<file path="src/rtl/demux_4ch.sv">
// Four-channel valid/ready demultiplexer: one registered buffer slot per channel,
// routed by in_sel, with a saturating delivered-word counter per channel.
module demux_4ch #(
  parameter int unsigned WIDTH = 8,
  parameter int unsigned CNTW  = 8
) (
  input  logic                clk,
  input  logic                rst,
  input  logic                in_valid,
  output logic                in_ready,
  input  logic [WIDTH-1:0]    in_data,
  input  logic [1:0]          in_sel,
  output logic [3:0]          out_valid,
  input  logic [3:0]          out_ready,
  output logic [4*WIDTH-1:0]  out_data,
  output logic [4*CNTW-1:0]   cnt
);

  localparam logic [CNTW-1:0] CntMax = {CNTW{1'b1}};

  logic [3:0]            full_q, full_d;
  logic [WIDTH-1:0]      data_q [4];
  logic [WIDTH-1:0]      data_d [4];
  logic [CNTW-1:0]       cnt_q  [4];
  logic [CNTW-1:0]       cnt_d  [4];
  logic [3:0]            out_hs;
  logic [3:0]            load;
  logic                  in_hs;

  // A full slot can still accept when it is being drained in the same cycle.
  assign in_ready = ~full_q[in_sel] | out_ready[in_sel];
  assign in_hs    = in_valid & in_ready;

  always_comb begin
    out_hs = '0;
    load   = '0;
    full_d = full_q;
    for (int k = 0; k < 4; k++) begin
      data_d[k] = data_q[k];
      cnt_d[k]  = cnt_q[k];
      out_hs[k] = full_q[k] & out_ready[k];
      load[k]   = in_hs & (in_sel == 2'(k));
      full_d[k] = load[k] | (full_q[k] & ~out_hs[k]);
      if (load[k]) begin
        data_d[k] = in_data;
      end
      if (out_hs[k] && (cnt_q[k] != CntMax)) begin
        cnt_d[k] = cnt_q[k] + 1'b1;
      end
    end
  end

  always_ff @(posedge clk) begin
    if (rst) begin
      full_q <= '0;
      for (int k = 0; k < 4; k++) begin
        data_q[k] <= '0;
        cnt_q[k]  <= '0;
      end
    end else begin
      full_q <= full_d;
      for (int k = 0; k < 4; k++) begin
        data_q[k] <= data_d[k];
        cnt_q[k]  <= cnt_d[k];
      end
    end
  end

  always_comb begin
    out_valid = full_q;
    out_data  = '0;
    cnt       = '0;
    for (int k = 0; k < 4; k++) begin
      out_data[k*WIDTH +: WIDTH] = data_q[k];
      cnt[k*CNTW +: CNTW]        = cnt_q[k];
    end
  end

endmodule

</file>
<file path="config.mk">
export PLATFORM = ihp-sg13g2
export DESIGN_NAME = demux_4ch
export DESIGN_NICKNAME = d
export VERILOG_FILES = /design/src/rtl/demux_4ch.sv
export SDC_FILE = /design/constraint.sdc
export NUM_CORES = 1
export LEC_CHECK = 0
export BUFFER_PORTS_ARGS = -buffer_cell sg13g2_buf_1
export CAP_MARGIN = 40
export CELL_PAD_IN_SITES_DETAIL_PLACEMENT = 0
export CELL_PAD_IN_SITES_GLOBAL_PLACEMENT = 2
export CORE_ASPECT_RATIO = 1.4
export CORE_MARGIN = 20
export CORE_UTILIZATION = 35
export CTS_BUF_LIST = sg13g2_buf_8 sg13g2_buf_16
export DETAILED_ROUTE_END_ITERATION = 16
export HOLD_SLACK_MARGIN = 0.06
export PLACE_DENSITY_LB_ADDON = 0.1
export SKIP_CTS_REPAIR_TIMING = 1
export SYNTH_ARGS = -nofsm -noshare
export SYNTH_HDL_FRONTEND = slang
export SYNTH_SLANG_ARGS = --single-unit
</file>
<file path="constraint.sdc">
create_clock -name clk -period 1.2 [get_ports clk]
set_input_delay 0.06 -clock clk [delete_from_list [all_inputs] [get_ports clk]]
set_output_delay 0.06 -clock clk [all_outputs]
set_load 0.01 [all_outputs]
</file>
# --- Word-level counts from Yosys, hierarchy flattened ---
# Memories as Yosys holds them, arrays and structs flattened.
# Cells that the tools add are included.
classes:
  n_addsub: 4
  multipliers: 0
  div: 0
  n_lt_le_gt_ge: 1
  eq_ne: 7
  shifts: 0
  mux: 23
  n_bitwise: 31
  n_reduce_logical: 5
ops:
  columns: ["op", "n"]
  rows:
  - ["$mux W8", 16]
  - ["$add A8 B1 Y8 const B", 4]
  - ["$ne A8 B8 Y1 const B", 4]
  - ["$and A1 B1 Y1", 13]
  - ["$or A1 B1 Y1", 13]
  - ["$mux W1", 5]
  - ["$not A1 Y1", 5]
  - ["$bmux W1 S2", 2]
  - ["$eq A2 B2 Y1 const B", 2]
  - ["$logic_and A1 B1 Y1", 4]
  - ["$lt A2 B3 Y1 const B", 1]
  - ["$eq A2 B1 Y1 const B", 1]
  - ["$logic_not A2 Y1", 1]
totals:
  reg_bits: 4
  latchBits: 0
  ram_bits: 64
  romBits: 0
  inputBits: 17
  elab_cells: 74
  mem_count: 2
mem_list:
  columns: ["memory", "depth", "width", "read_ports", "rd_ports_with_merged_regs", "write_ports", "line_no", "source"]
  rows:
  - ["cnt_q", 4, 8, 4, 0, 4, "24", "logic [CNTW-1:0] cnt_q [4];"]
  - ["data_q", 4, 8, 4, 0, 4, "22", "logic [WIDTH-1:0] data_q [4];"]

# --- Depth between registers and ports, before layout ---
# Gate-level depths: netlist (run 1).
logic_depth:
  word_depth: 8
  ltp_mapped: 6
  ltp_nobuf: 4

# --- Least setup slack after synthesis (run 1) ---
# Ideal clock, no wire load.
synth_path:
  path_type: "register -> register"
  start: "register full_q[1], in the netlist out_valid[1]"
  end: "memory cnt_q[1][6]"
  setup_ns: 0.119
  t_arrival_ns: 0.818
  required_time_ns: 1.081
  path_slack_ns: 0.263
  path_stages_with_launch: 5
  path_buffers: 0
  synth_period_minus_slack_ns: 0.937
  path_cell_list: "dfrbpq_1 > nand3_1 > nor3_2 > a21o_1 > and3_1"
synth_lines:
  columns: ["element", "line_no", "source"]
  rows:
  - ["start, declared", "21", "logic [3:0] full_q, full_d;"]
  - ["start signal, assigned", "61", "full_q <= full_d;"]
  - ["end, declared", "24", null]

# --- Final worst setup path (run 1) ---
layout_path:
  start: "input out_ready[2]"
  end: "output in_ready"
layout_via:
  elab_chain_len: 3
layout_lines:
  columns: ["element", "line_no", "source"]
  rows:
  - ["start, declared", "14", "input logic [3:0] out_ready,"]
  - ["$bmux W1 S2", "31", "assign in_ready = ~full_q[in_sel] | out_ready[in_sel];"]
  - ["$mux W1 (implied by the code)", "31", null]
  - ["$or A1 B1 Y1", "31", null]
  - ["end, declared", "10", "output logic in_ready,"]
# Every way passes these cells. The select of a mux whose other input is x is not followed.

==> results of run 1 <==
-- cell usage after synthesis, drive strengths merged --
cell type   n  area [um2]
a21o        1       12.70
a21oi      61       553.4
and2        6       54.43
and3        9       114.3
and4        7       101.6
buf        17       147.0
dfrbpq     68        3331
inv        15       81.65
mux2        3       54.43
mux4        1       38.10
nand2      58       420.9
nand2b     21       190.5
nand3      12       108.9
nand4       7       76.20
nor2       16       116.1
nor2b       8       72.58
nor3       17       161.5
nor4        1       10.89
o21ai      13       117.9
or3         2       25.40
tiehi       1       7.258
-- cells by family (layout without fill, tap and decap cells) --
kind of cell | Yosys count | in the layout | synth area share
AND/OR/NAND/NOR | 164 | 164 | 0.2507
AO/OA/AOI/OAI | 75 | 75 | 0.1180
flip-flops | 68 | 68 | 0.5746
buffers and inverters | 32 | 158 | 0.03944
multiplexers | 4 | 4 | 0.01596
other | 1 | 68 | 0.001252
-- sequential cells by signal (all words and copies together) (netlist names) --
register	flops
cnt_q	32
data_q	32
out_valid	4
-- per-layer routing --
layer | part of all wire | track usage | vias to the layer above
Metal5 | 0 | 0 | -
Metal4 | 0.023 | 0 | 0
Metal3 | 0.42 | 0.09384 | 41
Metal2 | 0.56 | 0.1667 | 1254
Metal1 | - | - | 1543
-- worst max-delay path by stage --
| stage | start | to | cells after the start |
|---|---|---|---|
| detailed placement | out_valid[2] | data_q[2][0] | 5 |
| global placement | out_valid[2] | data_q[2][5] | 5 |
| CTS | out_valid[2] | in_ready | 3 |
| finish | out_ready[2] | in_ready | 5 |
| global route | out_valid[3] | in_ready | 3 |
| floorplan | out_valid[1] | cnt_q[1][6] | 4 |
-- final cells by class --
| type | count | area share |
|---|---|---|
| clock buffer | 17 | 0.09518 |
| timing repair buffer | 114 | 0.1171 |
| multi-input combinational | 243 | 0.2832 |
| tie | 68 | 0.06269 |
| clock inverter | 12 | 0.008297 |
| sequential | 68 | 0.4231 |
| inverter | 15 | 0.01037 |
-- power groups by stage --
stage / clock, mW / combinational (mW) / sequential (mW)
2_1_floorplan: 0 / 0.101 / 3.17
3_3_place_gp: 0 / 0.189 / 3.17
3_5_place_dp: 0 / 0.189 / 3.17
4_1_cts: 2.90 / 0.190 / 3.14
5_1_grt: 3.00 / 0.235 / 3.14
6_report: 2.85 / 0.208 / 3.14
-- placed cells by master, fill, tap and decap left out, types with 2 or more instances in the layout --
| cell | Yosys | routed |
|---|---|---|
| sg13g2_a21oi_1 | 61 | 61 |
| sg13g2_and2_1 | 6 | 6 |
| sg13g2_and3_1 | 9 | 9 |
| sg13g2_and4_1 | 7 | 7 |
| sg13g2_buf_1 | 12 | 102 |
| sg13g2_buf_16 | 0 | 16 |
| sg13g2_buf_2 | 4 | 2 |
| sg13g2_dfrbpq_1 | 68 | 68 |
| sg13g2_dlygate4sd3_1 | 0 | 10 |
| sg13g2_inv_1 | 15 | 27 |
| sg13g2_mux2_1 | 3 | 3 |
| sg13g2_nand2_1 | 58 | 58 |
| sg13g2_nand2b_1 | 21 | 21 |
| sg13g2_nand3_1 | 12 | 12 |
| sg13g2_nand4_1 | 7 | 7 |
| sg13g2_nor2_1 | 16 | 16 |
| sg13g2_nor2b_1 | 8 | 8 |
| sg13g2_nor3_1 | 16 | 16 |
| sg13g2_o21ai_1 | 13 | 13 |
| sg13g2_or3_1 | 2 | 2 |
| sg13g2_tiehi | 1 | 68 |
-- critical path, cell delays in order --
cell and delay [ns]:
sg13g2_dlygate4sd3_1 0.36, sg13g2_buf_1 0.10, sg13g2_nand2b_1 0.15, sg13g2_mux4_1 0.23, sg13g2_buf_1 0.11
-- per-stage QoR --
stage / cell area [um2] / hold WS, ns / setup WS, ns / power, mW
floorplan: 6283 / 0.1658 / 0.2630 / 3.272
global placement: 6895 / 0.2866 / 0.2010 / 3.355
detailed placement: 6895 / 0.2898 / 0.1840 / 3.356
CTS: 7709 / -0.01924 / 0.1058 / 6.227
global route: 7873 / 0.07011 / 0.03917 / 6.376
finish: 7873 / 0.06968 / 0.1397 / 6.198
==> impl_metrics.csv, run 1 <==
group,metric,value,unit
outcome,result_of_the_run,"finished, violations left",
outcome,violations,"fanout limit",
synthesis,synth_warnings,1,
power_and_ir_drop,switchingPower,0.9748,mW
power_and_ir_drop,worst_ir_drop_vdd,9.689,mV
drt,drt_first_iter_violations,137,
hold_path,hold_path_cell_cnt,3,
setup_path,critical_path_arrival,1.00,ns
power_and_ir_drop,power_report.internal_total,5.222,mW
power_and_ir_drop,pwr-share-seq,0.507,
place,place_hpwl,9964,um
die,well_tap_count,0,
clocking,buffer_type_at_the_clock_tree_root,"sg13g2_buf_8",
place,gp_congestion,0.5175,
setup_path,critPathCaptureType,"output pin",
drt,detail_route.first_pass.iterations,4,
synthesis,synthCells,344,
setup_path,timing.rr.start,"out_valid[2]",
setup_path,worst-r2r-cell-count,5,
timing,skew,0.004404,ns
die,placement_rows,39,
layout,final_core_utilization,0.4923,
synthesis,post_synth.cell_area_avg,16.85,um2
setup_path,critical_path_peak_fanout,4,
power_and_ir_drop,power.clock.fraction,0.460,
layout,nNetsFinal,544,
layout,antenna_cells,0,
setup_path,worstPathRequired,1.14,ns
grt,maximum_number_of_pins_on_one_net_before_global_route_repair,17,
timing,totalNegativeSetupSlack,0,ns
die,chip_height,192.3,um
synthesis,synth_seq_area_share,0.5746,
layout,footprint_of_the_multi_input_gates,0.002230,mm2
timing,finalHoldViolCount,0,
drt,finalWirelength,12750,um
run,max_cap_violations,0,
power_and_ir_drop,switching_share,0.1573,
timing,final.min_clock_period,1.060,ns
power_and_ir_drop,power.leakage,540.1,nW
drt,remaining_antenna_violation_count_after_routing,0,
power_and_ir_drop,pwr_density_cell,787.2,mW/mm2
layout,area_delta_synth_final,35.81,%
clocking,cts_tree,"done",
clocking,htree_levels,4,
drt,wl_metal3,5345,um
timing,grt_setup_unrepaired,"no",
layout,seq_area,0.003331,mm2
drt,wl_per_cell,23.74,um
hold_path,min-delay-start,"out_ready[0]",
place,dpl.cell_count,498,
clocking,cts_inserted_buffers,17,
synthesis,mappedNetlistArea,0.005797,mm2
timing,maxSlewViolCount,0,
grt,wire_length_of_the_first_global_routing_pass,19300,um
drt,routed-via-count,2838,
timing,drv_fanout,1,
timing,fmax,943.2,MHz
timing,worst-slew-pin-transition,0.2210,ns
clocking,cts.path.max_buffers,2,
synthesis,synth.distinct_cells,24,
die,pin_count,86,
layout,drive_above_1_share,0.03724,
setup_path,setup.reg_to_reg.worst_slack,0.20,ns
drt,drc,0,
layout,fill_cells,980,
drt,route.metal4.wl,287,um
setup_path,criticalPathCategory,"in2out",
grt,grtUsageTotal,0.06298,
setup_path,rr_endpoint,"data_q[2][0]",
die,area_of_the_core,0.01599,mm2
die,initial_core_util,0.3625,
drt,vias_per_cell,5.285,
grt,first_global_vias,2892,
synthesis,postSynthRegisterBits,68,
hold_path,hold_end,"out_valid[0]",
timing,setup_viol,0,
die,floorplan.die_area,0.02860,mm2
clocking,clock_sinks,68,
hold_path,min-delay-path-class,"in2reg",
timing,worst_slew_margin_rel,0.9118,
grt,grt_overflow_total,0,
timing,fin_crit_sh,0.8836,
setup_path,critical_path.startpoint_type,"input pin",
power_and_ir_drop,power.share.combinational,0.034,
place,io_buffer_count,85,
grt,grt_antenna_before_repair,0,
drt,routedLengthmetal2,7114,um
clocking,clkTransAtPathRegs,0.03,ns
clocking,worst_skew_pair.late_latency,0.29,ns
layout,fin_cells,537,
die,dieWidth,148.8,um
No activity file was read; power rests on OpenSTA's default activity.
==> run 2, diff against run 1 <==
Settings changed: CORE_MARGIN 20 to not set.
==> impl_metrics.csv, run 2 (synthesis results as in run 1) <==
group,metric,value,unit
timing,worst-slew-pin-transition,0.2078,ns
die,initial_core_util,0.3625,
timing,fmax,931.3,MHz
timing,setup_viol,0,
timing,worst_slew_margin_rel,0.9171,
drt,drt_first_iter_violations,88,
hold_path,min-delay-start,"in_sel[1]",
layout,final_area,0.007922,mm2
die,dieWidth,143.8,um
grt,wire_length_of_the_first_global_routing_pass,19740,um
place,gp_congestion,0.5132,
clocking,cts_inserted_buffers,17,
die,area_of_the_core,0.01599,mm2
drt,wl_per_cell,23.25,um
die,chip_height,187.3,um
grt,maximum_number_of_pins_on_one_net_before_global_route_repair,17,
setup_path,crit_path_max_incr_delay,0.35,ns
timing,grt_setup_unrepaired,"no",
layout,nNetsFinal,548,
setup_path,critical_path.startpoint_type,"input pin",
outcome,result_of_the_run,"finished, violations left",
setup_path,critical_path.cell_chain,"dlygate4sd3_1, buf_1, nor2b_1, and3_1, buf_1, nand2_1, a21oi_1",
hold_path,min-delay-path-class,"in2reg",
grt,grt_antenna_before_repair,0,
timing,totalNegativeSetupSlack,0,ns
setup_path,cp_num_buf_inv,3,
timing,skew,0.003804,ns
clocking,cts.path.max_buffers,2,
setup_path,setup.reg_to_reg.worst_slack,0.22,ns
setup_path,timing.rr.start,"out_valid[3]",
clocking,clkTransAtPathRegs,0.03,ns
place,dpl-instance-area,0.006911,mm2
clocking,htree_levels,4,
setup_path,crit_path_top_delay_cell,"sg13g2_dlygate4sd3_1",
layout,fill_cells,960,
grt,first_global_vias,2938,
clocking,clock_sinks,68,
layout,area_delta_synth_final,36.65,%
timing,drv_fanout,1,
place,place_hpwl,9906,um
timing,finalHoldViolCount,0,
drt,drc,0,
die,floorplan.die_area,0.02692,mm2
clocking,worst_skew_pair.late_latency,0.29,ns
setup_path,rr_endpoint,"data_q[3][2]",
setup_path,critical_path_peak_fanout,8,
timing,maxSlewViolCount,0,
clocking,cts_tree,"done",
drt,finalWirelength,12580,um
setup_path,critical_path.top_delay_family,"buffers and inverters",
setup_path,cp_common_cell,"sg13g2_buf_1",
setup_path,worstPathRequired,1.36,ns
hold_path,hold_end,"out_valid[3]",
place,dpl.cell_count,500,
layout,antenna_cells,0,
die,placement_rows,39,
setup_path,critPathCaptureType,"flop",
layout,fin_cells,541,
place,io_buffer_count,85,
power_and_ir_drop,power.leakage,541.2,nW
run,max_cap_violations,0,
grt,grt_overflow_total,0,
clocking,buffer_type_at_the_clock_tree_root,"sg13g2_buf_8",
die,pin_count,86,
setup_path,worst-r2r-cell-count,5,
drt,remaining_antenna_violation_count_after_routing,0,
drt,detail_route.first_pass.iterations,4,
grt,grtUsageTotal,0.06648,
setup_path,criticalPathCategory,"in2reg",
drt,routed-via-count,2856,
power_and_ir_drop,post-layout-total-power,6.203,mW
outcome,violations,"fanout limit",
hold_path,hold_path_cell_cnt,3,
layout,mostFrequentLayoutCell,"sg13g2_buf_1",
layout,drive_above_1_share,0.03882,
timing,worst_slack,0.1262,ns
power_and_ir_drop,pwr_density_cell,783.0,mW/mm2
timing,fin_crit_sh,0.8948,
layout,layout.cells.most_common_list,"103 x sg13g2_buf_1, 68 x sg13g2_dfrbpq_1, 68 x sg13g2_tiehi",
setup_path,critical_path_arrival,1.24,ns
die,well_tap_count,0,
power_and_ir_drop,worst_ir_drop_vdd,9.503,mV
place,pre_cts_ws,0.1972,ns
timing,final.min_clock_period,1.074,ns
drt,vias_per_cell,5.279,
run 2: how the worst max path moves through the flow:
stage	from	endpoint	slack, ns	cells after the start
after detailed placement	out_valid[3]	data_q[3][2]	0.20	5
final	in_valid	data_q[1][0]	0.13	7
after global routing	out_valid[3]	in_ready	0.04	3
after global placement	out_valid[3]	data_q[3][2]	0.22	5
after floorplan	out_valid[1]	cnt_q[1][6]	0.26	4
after CTS	out_valid[3]	in_ready	0.10	3
run 2: power by group:
group	internal [mW]	total, mW	switching (mW)
Sequential	3.12	3.14	0.0164
Combinational	0.0827	0.214	0.132
Clock	2.02	2.85	0.828
run 2: stage by stage:
step,hold slack (ns),util
6_report,0.05407,0.4953
5_1_grt,0.06734,0.4953
4_1_cts,-0.01354,0.4831
3_5_place_dp,0.2903,0.4322
3_3_place_gp,0.2861,0.4322
2_1_floorplan,0.1658,-
run 2: cell type report:
class / instances / area, um2 / share of cell area
repair buffers: 118 / 970.7 / 0.1225
clock buffers: 17 / 749.3 / 0.09459
tie cells: 68 / 493.5 / 0.06230
flip-flops and latches: 68 / 3331 / 0.4205
clock inverters: 12 / 65.32 / 0.008246
multi-input cells: 243 / 2230 / 0.2815
inverters: 15 / 81.65 / 0.01031
run 2: per-layer routing:
layer | wire length, um | global-route usage | vias up
Metal1 | - | - | 1552
Metal2 | 7231 | 0.1712 | 1271
Metal3 | 5207 | 0.1004 | 33
Metal4 | 136 | 0 | 0
Metal5 | 0 | 0 | -
run 2: worst register-to-register path, delay by kind of cell (launching register included):
kind | cells | stage delay (ns)
buf+inv | 1 | 0.19
simple gates | 3 | 0.34
compound gates | 1 | 0.09
flops | 1 | 0.23
